--- config.mk ---
export PLATFORM = ihp-sg13g2
export DESIGN_NAME = noc_local_ni
export DESIGN_NICKNAME = d
export VERILOG_FILES = /design/src/rtl/noc_local_ni.sv
export SDC_FILE = /design/constraint.sdc
export NUM_CORES = 1
export LEC_CHECK = 0
export ABC_CLOCK_PERIOD_IN_PS = 1800
export BUFFER_PORTS_ARGS = -buffer_cell sg13g2_buf_2
export CORE_MARGIN = 20
export CORE_UTILIZATION = 32
export DETAILED_ROUTE_END_ITERATION = 8
export HOLD_SLACK_MARGIN = 0.1
export SYNTH_ARGS = -nofsm -noshare
export SYNTH_HDL_FRONTEND = slang
export SYNTH_SLANG_ARGS = --single-unit
--- constraint.sdc ---
create_clock -name clk -period 1.8 [get_ports clk]
set_clock_uncertainty 0.2 [all_clocks]
set_input_delay 0.18 -clock clk [delete_from_list [all_inputs] [get_ports clk]]
set_output_delay 0.18 -clock clk [all_outputs]
set_load 0.01 [all_outputs]
--- src/rtl/noc_local_ni.sv ---
// Local network interface between a core and a router port: credit-based TX with packet
// framing, and an RX FIFO that returns credits. Optional err_o status via NOC_NI_ERR_STATUS_EN.
module noc_local_ni #(
    parameter int unsigned CREDITS  = 8,
    parameter int unsigned RX_DEPTH = 8
) (
    input  logic        clk,
    input  logic        reset,
    input  logic        core_tx_valid_i,
    input  logic [15:0] core_tx_data_i,
    output logic        core_tx_ready_o,
    output logic        ni_valid_o,
    output logic [15:0] ni_data_o,
    input  logic        ni_credit_i,
    input  logic        ni_valid_i,
    input  logic [15:0] ni_data_i,
    output logic        ni_credit_o,
    output logic        core_rx_valid_o,
    output logic [15:0] core_rx_data_o,
    input  logic        core_rx_ready_i,
    output logic        tx_busy_o,
    output logic [1:0]  err_o
);

    localparam int unsigned CW = $clog2(CREDITS + 1);
    localparam int unsigned AW = $clog2(RX_DEPTH);
    localparam int unsigned PW = AW + 1;

    typedef enum logic {IDLE, PAYLOAD} tx_state_t;

    tx_state_t      state;
    logic [2:0]     remaining;
    logic [CW-1:0]  credits;
    logic           credits_full;
    logic           tx_accept;

    logic [15:0]    rx_mem [RX_DEPTH];
    logic [PW-1:0]  wr_ptr;
    logic [PW-1:0]  rd_ptr;
    logic           rx_empty;
    logic           rx_full;
    logic           rx_pop;
    logic           rx_push;

    assign core_tx_ready_o = (credits != '0);
    assign tx_accept       = core_tx_valid_i && core_tx_ready_o;
    assign credits_full    = (credits == CW'(CREDITS));

    // Accept and credit return in the same cycle cancel; a return while full saturates.
    always_ff @(posedge clk) begin
        if (!reset) begin
            credits <= CW'(CREDITS);
        end else if (tx_accept && !ni_credit_i) begin
            credits <= credits - CW'(1);
        end else if (!tx_accept && ni_credit_i && !credits_full) begin
            credits <= credits + CW'(1);
        end
    end

    always_ff @(posedge clk) begin
        if (!reset) begin
            ni_valid_o <= 1'b0;
            ni_data_o  <= '0;
        end else begin
            ni_valid_o <= tx_accept;
            if (tx_accept) begin
                ni_data_o <= core_tx_data_i;
            end
        end
    end

    always_ff @(posedge clk) begin
        if (!reset) begin
            state     <= IDLE;
            remaining <= '0;
            tx_busy_o <= 1'b0;
        end else if (tx_accept) begin
            case (state)
                IDLE: begin
                    if (core_tx_data_i[2:0] != 3'd0) begin
                        state     <= PAYLOAD;
                        remaining <= core_tx_data_i[2:0];
                        tx_busy_o <= 1'b1;
                    end
                end
                PAYLOAD: begin
                    remaining <= remaining - 3'd1;
                    if (remaining == 3'd1) begin
                        state     <= IDLE;
                        tx_busy_o <= 1'b0;
                    end
                end
                default: begin
                    state     <= IDLE;
                    tx_busy_o <= 1'b0;
                end
            endcase
        end
    end

    assign rx_empty        = (wr_ptr == rd_ptr);
    assign rx_full         = (wr_ptr[PW-1] != rd_ptr[PW-1]) && (wr_ptr[AW-1:0] == rd_ptr[AW-1:0]);
    assign rx_pop          = !rx_empty && core_rx_ready_i;
    assign rx_push         = ni_valid_i && (!rx_full || rx_pop);
    assign core_rx_valid_o = !rx_empty;
    assign core_rx_data_o  = rx_mem[rd_ptr[AW-1:0]];

    always_ff @(posedge clk) begin
        if (rx_push) begin
            rx_mem[wr_ptr[AW-1:0]] <= ni_data_i;
        end
    end

    always_ff @(posedge clk) begin
        if (!reset) begin
            wr_ptr      <= '0;
            rd_ptr      <= '0;
            ni_credit_o <= 1'b0;
        end else begin
            ni_credit_o <= rx_pop;
            if (rx_push) begin
                wr_ptr <= wr_ptr + PW'(1);
            end
            if (rx_pop) begin
                rd_ptr <= rd_ptr + PW'(1);
            end
        end
    end

`ifdef NOC_NI_ERR_STATUS_EN
    logic [1:0] err_q;

    always_ff @(posedge clk) begin
        if (!reset) begin
            err_q <= '0;
        end else begin
            if (ni_credit_i && !tx_accept && credits_full) begin
                err_q[0] <= 1'b1;
            end
            if (ni_valid_i && rx_full && !rx_pop) begin
                err_q[1] <= 1'b1;
            end
        end
    end

    assign err_o = err_q;
`else
    assign err_o = 2'b00;
`endif

endmodule

==> load_flow_metrics.sql, run 1 <==
INSERT INTO impl_metrics (metric_group, metric, value, unit) VALUES
('sta', 'rsz0062_at_grt', 'false', ''),
('synthesis', 'synth.yosys.warnings', '1', ''),
('synthesis', 'synth.yosys.seq_area_share', '55.6', '%'),
('placed_design', 'dpl.cell_count', '819', ''),
('routing', 'drt_iter0_drc', '193', ''),
('sta', 'max_clock_freq', '585', 'MHz'),
('power_and_ir_drop', 'cellLeakagePower', '1760', 'nW'),
('die', 'tapcell.inserted', '0', ''),
('routing', 'drcViolationCount', '0', ''),
('status', 'status', 'complete, but fails checks', ''),
('sta', 'fin_crit', '1.71', 'ns'),
('cells_and_area', 'nFillCells', '2572', ''),
('power_and_ir_drop', 'max-vdd-ir-drop', '9220', 'uV'),
('clock_network', 'tritoncts.num_buffers', '49', ''),
('cells_and_area', 'sequential_cell_area_in_the_final_layout', '0.00814', 'mm2'),
('routing', 'metal2_length', '13700', 'um'),
('worst_setup_path', 'reg2reg_slack', '0.10', 'ns'),
('sta', 'period_share', '94.9', '%'),
('routing', 'ant_nets', '0', ''),
('worst_setup_path', 'critical_path.startpoint_type', 'flip-flop', ''),
('power_and_ir_drop', 'totalPowerFinal', '11.5', 'mW'),
('status', 'violated_checks', 'max-fanout violations', ''),
('clock_network', 'tritoncts_num_sinks', '166', ''),
('cells_and_area', 'ant_diodes', '0', ''),
('die', 'fp.dieArea', '0.0644', 'mm2'),
('synthesis', 'synthDominantCellAreaShare', '55.6', '%'),
('min_path', 'whs_path_depth', '2', ''),
('cells_and_area', 'post_route_cells_drive_above_1_share', '16.6', '%'),
('sta', 'relative_slew_slack', '84.1', '%'),
('placed_design', 'dp_hpwl', '18000', 'um'),
('synthesis', 'netlist_instances', '597', ''),
('clock_network', 'clock-root-buffer', 'sg13g2_buf_8', ''),
('worst_setup_path', 'crit-reg2reg-launch', 'credits[3]$_SDFFE_PN1P_', ''),
('routing', 'vias_per_cell', '5.47', ''),
('global_routing', 'grt_start_max_net_pins', '17', ''),
('worst_setup_path', 'worstSetupPathType', 'flip-flop to output port', ''),
('sta', 'final_max_slew_viol_count', '0', ''),
('synthesis', 'synth.mux.area_fraction', '27.6', '%'),
('die', 'die_x', '254', 'um'),
('worst_setup_path', 'path_cells', 'buf_4, buf_8, mux4_1, mux2_1, buf_2', ''),
('synthesis', 'synthesis.area', '0.0146', 'mm2'),
('placed_design', 'numPortBuffers', '74', ''),
('cells_and_area', 'areaGrowthSynthToFinish', '26.1', '%'),
('global_routing', 'grt_antenna_before_repair', '0', ''),
('sta', 'setup_viol', '0', ''),
('sta', 'drv_fanout', '1', ''),
('synthesis', 'synth.avg_cell_area', '24.5', 'um2'),
('die', 'boundaryPins', '77', ''),
('routing', 'wl_metal4', '137', 'um'),
('synthesis', 'synthTopCellsByArea', 'sg13g2_dfrbpq_1, sg13g2_mux2_1, sg13g2_mux4_1', ''),
('synthesis', 'combinational_family_with_the_most_area_after_synthesis', 'multiplexers', ''),
('routing', 'dr.pass1.iters', '4', ''),
('die', 'die_height', '254', 'um'),
('clock_network', 'cts_max_path_buffers', '3', ''),
('worst_setup_path', 'worst_setup_path_end_kind', 'output port', ''),
('placed_design', 'globalplace.congestion', '0.525', ''),
('synthesis', 'postSynthRegisterBits', '166', ''),
('routing', 'avgRoutedWirePerCell', '27.5', 'um'),
('synthesis', 'synth_simple_gate_area_share', '6.63', '%'),
('clock_network', 'path_clk_slew', '0.03', 'ns'),
('die', 'floorplan_core_area', '0.0443', 'mm2'),
('worst_setup_path', 'timing.critical_path.required', '1.42', 'ns'),
('global_routing', 'vias_in_the_first_global_route', '5788', ''),
('global_routing', 'grt_usage', '5.33', '%'),
('worst_setup_path', 'cp_slowest_cell', 'sg13g2_mux4_1', ''),
('sta', 'max_slew.worst_pin.slew', '0.398', 'ns'),
('routing', 'dr_wl_metal3', '11500', 'um'),
('worst_setup_path', 'crit_arrival', '1.33', 'ns'),
('synthesis', 'synth_top_cells_by_count', 'sg13g2_dfrbpq_1, sg13g2_mux2_1, sg13g2_nand2_1', ''),
('clock_network', 'clkLatencyLatePin', '0.36', 'ns'),
('synthesis', 'most_frequently_used_flop_master_after_synthesis', 'sg13g2_dfrbpq_1', '');
## how the worst max path moves through the flow
| stage | from | end | cells after the start |
|---|---|---|---|
| finish | flip-flop | core_rx_data_o[11] | 5 |
| global route | credits[3]$_SDFFE_PN1P_ | ni_data_o[0]$_SDFFE_PN0P_ | 6 |
| CTS | flip-flop | core_rx_data_o[4] | 4 |
| detailed placement | wr_ptr[1]$_SDFFE_PN0P_ | rx_mem[4][9]$_DFFE_PP_ | 5 |
| global placement | wr_ptr[1]$_SDFFE_PN0P_ | rx_mem[6][14]$_DFFE_PP_ | 5 |
| floorplan | wr_ptr[1]$_SDFFE_PN0P_ | rx_mem[0][10]$_DFFE_PP_ | 8 |
## per-stage QoR
stage | utilization, % | instance area (um2) | setup WS, ns | hold slack [ns] | TNS, ns
floorplan | - | 15800 | 0.363 | 0.0858 | 0
global placement | 36.3 | 16100 | 0.192 | 0.0868 | 0
detailed placement | 36.3 | 16100 | 0.146 | 0.0930 | 0
CTS | 41.4 | 18400 | -0.00764 | 0.103 | -0.00834
global route | 41.6 | 18400 | 0.00351 | 0.113 | 0
finish | 41.6 | 18400 | 0.0913 | 0.0975 | 0
## worst min-delay path, stage by stage (launching register included)
cell             delay, ns
sg13g2_dfrbpq_1       0.17
sg13g2_nand2_1        0.03
sg13g2_a21oi_1        0.05
## power by group
| group | switching, mW | internal, mW |
|---|---|---|
| Clock | 1.25 | 2.64 |
| Combinational | 0.591 | 0.869 |
| Sequential | 0.253 | 5.88 |
| Total | 2.09 | 9.39 |
## cells in the final DEF, fill, tap and decap left out, types with 4 or more instances in the layout
cell / instances
sg13g2_buf_2: 85
sg13g2_buf_4: 4
sg13g2_nand2_1: 40
sg13g2_inv_1: 17
sg13g2_dlygate4sd3_1: 44
sg13g2_tiehi: 166
sg13g2_nor2b_1: 7
sg13g2_a21oi_2: 4
sg13g2_buf_1: 31
sg13g2_a21oi_1: 27
sg13g2_nor2_1: 18
sg13g2_nand2b_1: 7
sg13g2_nand4_1: 5
sg13g2_dfrbpq_1: 164
sg13g2_a21o_1: 4
sg13g2_xor2_1: 4
sg13g2_and2_1: 9
sg13g2_mux2_1: 155
sg13g2_mux4_1: 32
sg13g2_buf_8: 39
sg13g2_nor3_1: 4
sg13g2_buf_16: 16
sg13g2_o21ai_1: 13
sg13g2_nand3_1: 10
## sequential cells by signal (all words and copies together) (netlist names), named ones only
register	flops
ni_valid_o	1
credits	4
remaining	3
tx_busy_o	1
state	1
rd_ptr	4
ni_data_o	16
ni_credit_o	1
wr_ptr	4
rx_mem	128
## cell type report
class	count	area share, %
clock buffer	49	8.16
sequential	166	44.1
multi-input combinational	354	30.2
clock inverter	6	0.177
tie	168	6.61
inverter	11	0.325
timing repair buffer	170	10.4
## logic make-up (layout without fill, tap and decap cells)
kind of cell	Yosys count	in the layout
AO/OA/AOI/OAI	50	50
XOR/XNOR	5	5
buffers and inverters	75	236
flip-flops	166	166
multiplexers	187	187
other	2	168
AND/OR/NAND/NOR	112	112
## layer usage
metal,vias up,share of wire [%],global-route usage (%)
Metal2,2265,54,12.9
Metal1,2756,-,-
Metal4,0,0.54,0
Metal3,36,45,8.81
Metal5,-,0,0
## what timing repair did
item                       CTS  global route
gates cloned                 0             0
pin swaps                    0             2
hold buffers                44             0
hold endpoints to repair   166             0
resized for setup            3             5
setup buffers                0             6
setup endpoints to repair   16            18
(Power assumes the default switching activity.)
==> inputs of run 2 (changes only) <==
--- a/config.mk
+++ b/config.mk
@@ -11,6 +11,7 @@
 export CORE_UTILIZATION = 32
 export DETAILED_ROUTE_END_ITERATION = 8
 export HOLD_SLACK_MARGIN = 0.1
+export RECOVER_POWER = 25
 export SYNTH_ARGS = -nofsm -noshare
 export SYNTH_HDL_FRONTEND = slang
 export SYNTH_SLANG_ARGS = --single-unit
==> constraint.sdc (replaced) <==
create_clock -name clk -period 1.8 [get_ports clk]
set_clock_uncertainty 0.2 [all_clocks]
set_input_delay 0.18 -clock clk [delete_from_list [all_inputs] [get_ports clk]]
set_output_delay 0.18 -clock clk [all_outputs]
set_load 0.005 [all_outputs]
==> load_flow_metrics.sql, run 2 (synthesis gave the netlist of run 1 again) <==
INSERT INTO impl_metrics (metric_group, metric, value, unit) VALUES
('sta', 'fin_crit', '1.71', 'ns'),
('placed_design', 'placedInstanceArea', '0.0161', 'mm2'),
('cells_and_area', 'areaGrowthSynthToFinish', '25.4', '%'),
('sta', 'relative_slew_slack', '85.1', '%'),
('worst_setup_path', 'max_stage_delay', '0.40', 'ns'),
('worst_setup_path', 'timing.critical_path.required', '1.85', 'ns'),
('die', 'floorplan_core_area', '0.0443', 'mm2'),
('routing', 'vias_per_cell', '5.48', ''),
('die', 'die_x', '254', 'um'),
('sta', 'totalNegativeSetupSlack', '0', 'ns'),
('sta', 'timing.final.hold_violations', '0', ''),
('power_and_ir_drop', 'cellLeakagePower', '1760', 'nW'),
('placed_design', 'globalplace.congestion', '0.525', ''),
('clock_network', 'tritoncts.num_buffers', '49', ''),
('cells_and_area', 'layout_common_cells', 'sg13g2_tiehi, sg13g2_dfrbpq_1, sg13g2_mux2_1, sg13g2_buf_2, sg13g2_buf_1', ''),
('placed_design', 'numPortBuffers', '74', ''),
('global_routing', 'grt.overflow.total', '0', ''),
('routing', 'avgRoutedWirePerCell', '27.6', 'um'),
('power_and_ir_drop', 'totalPowerFinal', '11.4', 'mW'),
('sta', 'setup_viol', '0', ''),
('clock_network', 'htree_num_levels', '5', ''),
('worst_setup_path', 'cp_slowest_cell', 'sg13g2_dlygate4sd3_1', ''),
('die', 'fp.dieArea', '0.0644', 'mm2'),
('sta', 'period_share', '95.1', '%'),
('placed_design', 'dp_slack', '0.150', 'ns'),
('routing', 'drt_iter0_drc', '147', ''),
('worst_setup_path', 'critPathMaxFanout', '7', ''),
('routing', 'routed_wl', '25400', 'um'),
('cells_and_area', 'finish.net_count', '951', ''),
('min_path', 'hold_path.class', 'flip-flop to flip-flop', ''),
('cells_and_area', 'final_common_cell', 'sg13g2_tiehi', ''),
('global_routing', 'grt_usage', '5.30', '%'),
('placed_design', 'dp_hpwl', '17900', 'um'),
('clock_network', 'tritoncts_num_sinks', '166', ''),
('global_routing', 'grt_start_max_net_pins', '17', ''),
('status', 'status', 'complete, but fails checks', ''),
('routing', 'drcViolationCount', '0', ''),
('sta', 'rsz0062_at_grt', 'true', ''),
('routing', 'ant_nets', '0', ''),
('routing', 'wl_metal4', '150', 'um'),
('clock_network', 'clkLatencyLatePin', '0.37', 'ns'),
('clock_network', 'path_clk_slew', '0.03', 'ns'),
('die', 'boundaryPins', '77', ''),
('worst_setup_path', 'worstSetupPathType', 'flip-flop to flip-flop', ''),
('routing', 'dr.pass1.iters', '4', ''),
('cells_and_area', 'nFillCells', '2579', ''),
('die', 'floorplan.rows', '55', ''),
('die', 'initial_utilization', '33.0', '%'),
('cells_and_area', 'ant_diodes', '0', ''),
('sta', 'drv_fanout', '1', ''),
('status', 'violated_checks', 'max-fanout violations', ''),
('routing', 'routed-via-count', '5022', ''),
('worst_setup_path', 'path_cells', 'or4_1, and2_1, buf_1, nand2_1, a21oi_1, dlygate4sd3_1', ''),
('global_routing', 'vias_in_the_first_global_route', '5760', ''),
('power_and_ir_drop', 'pwr_density_cell', '621', 'mW/mm2'),
('sta', 'final_max_slew_viol_count', '0', ''),
('cells_and_area', 'post_route_cells_drive_above_1_share', '14.3', '%'),
('sta', 'max_clock_freq', '584', 'MHz'),
('routing', 'metal2_length', '13400', 'um'),
('sta', 'max_slew.worst_pin.slew', '0.375', 'ns'),
('clock_network', 'cts_max_path_buffers', '3', ''),
('worst_setup_path', 'worst_setup_path_end_kind', 'flip-flop', ''),
('worst_setup_path', 'crit_arrival', '1.76', 'ns'),
('sta', 'layout_setup_ws', '0.0873', 'ns'),
('die', 'tapcell.inserted', '0', ''),
('clock_network', 'clock-root-buffer', 'sg13g2_buf_8', ''),
('global_routing', 'grt_antenna_before_repair', '0', ''),
('worst_setup_path', 'critical_path.startpoint_type', 'flip-flop', ''),
('cells_and_area', 'final_core_util', '41.4', '%'),
('global_routing', 'first_pass_grt_wire_length', '39500', 'um'),
('die', 'die_height', '254', 'um'),
('flow_run', 'max_cap_viol_count', '0', ''),
('cells_and_area', 'largest_reg_flops', '128', ''),
('clock_network', 'tritoncts', 'built', ''),
('power_and_ir_drop', 'max-vdd-ir-drop', '10100', 'uV'),
('cells_and_area', 'post-route-cell-area', '0.0183', 'mm2'),
('routing', 'dr_wl_metal3', '11800', 'um');
run 2: repair_timing:
| item | CTS | global route |
|---|---|---|
| hold buffers | 42 | 0 |
| resized for setup | 4 | 6 |
| gates cloned | 0 | 0 |
| endpoints found under the setup margin | 14 | 15 |
| setup buffers | 0 | 1 |
| hold endpoints to repair | 166 | 0 |
run 2: area by class of cell:
type / instances / area [um2] / share of cell area [%]
Sequential cell: 166 / 8140 / 44.4
Multi-Input combinational cell: 354 / 5570 / 30.4
Clock inverter: 6 / 32.7 / 0.178
Timing Repair Buffer: 163 / 1820 / 9.91
Tie cell: 168 / 1220 / 6.65
Inverter: 11 / 59.9 / 0.327
Clock buffer: 49 / 1500 / 8.20
run 2: path summary, 6_finish.rpt:
kind	from	cells past startpoint	end	slack [ns]
min reg2reg	ni_data_o[14]$_SDFFE_PN0P_	2	ni_data_o[14]$_SDFFE_PN0P_	0.10
max reg2reg	credits[3]$_SDFFE_PN1P_	6	ni_data_o[15]$_SDFFE_PN0P_	0.09
max	credits[3]$_SDFFE_PN1P_	6	ni_data_o[15]$_SDFFE_PN0P_	0.09
min	ni_data_o[14]$_SDFFE_PN0P_	2	ni_data_o[14]$_SDFFE_PN0P_	0.10
run 2: where the power goes:
group / total [mW] / internal (mW) / switching (mW)
clock: 3.88 / 2.64 / 1.23
combinational: 1.39 / 0.838 / 0.551
sequential: 6.13 / 5.88 / 0.250
run 2: metrics by stage:
stage          hold slack, ns  cells
6_report                0.101    917
5_1_grt                 0.122    917
4_1_cts                 0.103    916
3_5_place_dp           0.0926    819
3_3_place_gp           0.0867    819
2_1_floorplan          0.0853    763
run 2: worst max-delay path: cells and delay by family, from the launching register on:
| family | cells | cell delay [ns] |
|---|---|---|
| buffers and inverters | 2 | 0.57 |
| and+or+nand+nor | 3 | 0.55 |
| DFF | 1 | 0.21 |
| AOI/OAI and AO/OA | 1 | 0.06 |
run 2: routing by layer:
metal,GRT usage [%],vias up,share of wire (%)
Metal5,0,-,0.16
Metal2,12.6,2238,53
Metal1,-,2743,-
Metal3,8.94,39,46
Metal4,0,2,0.59
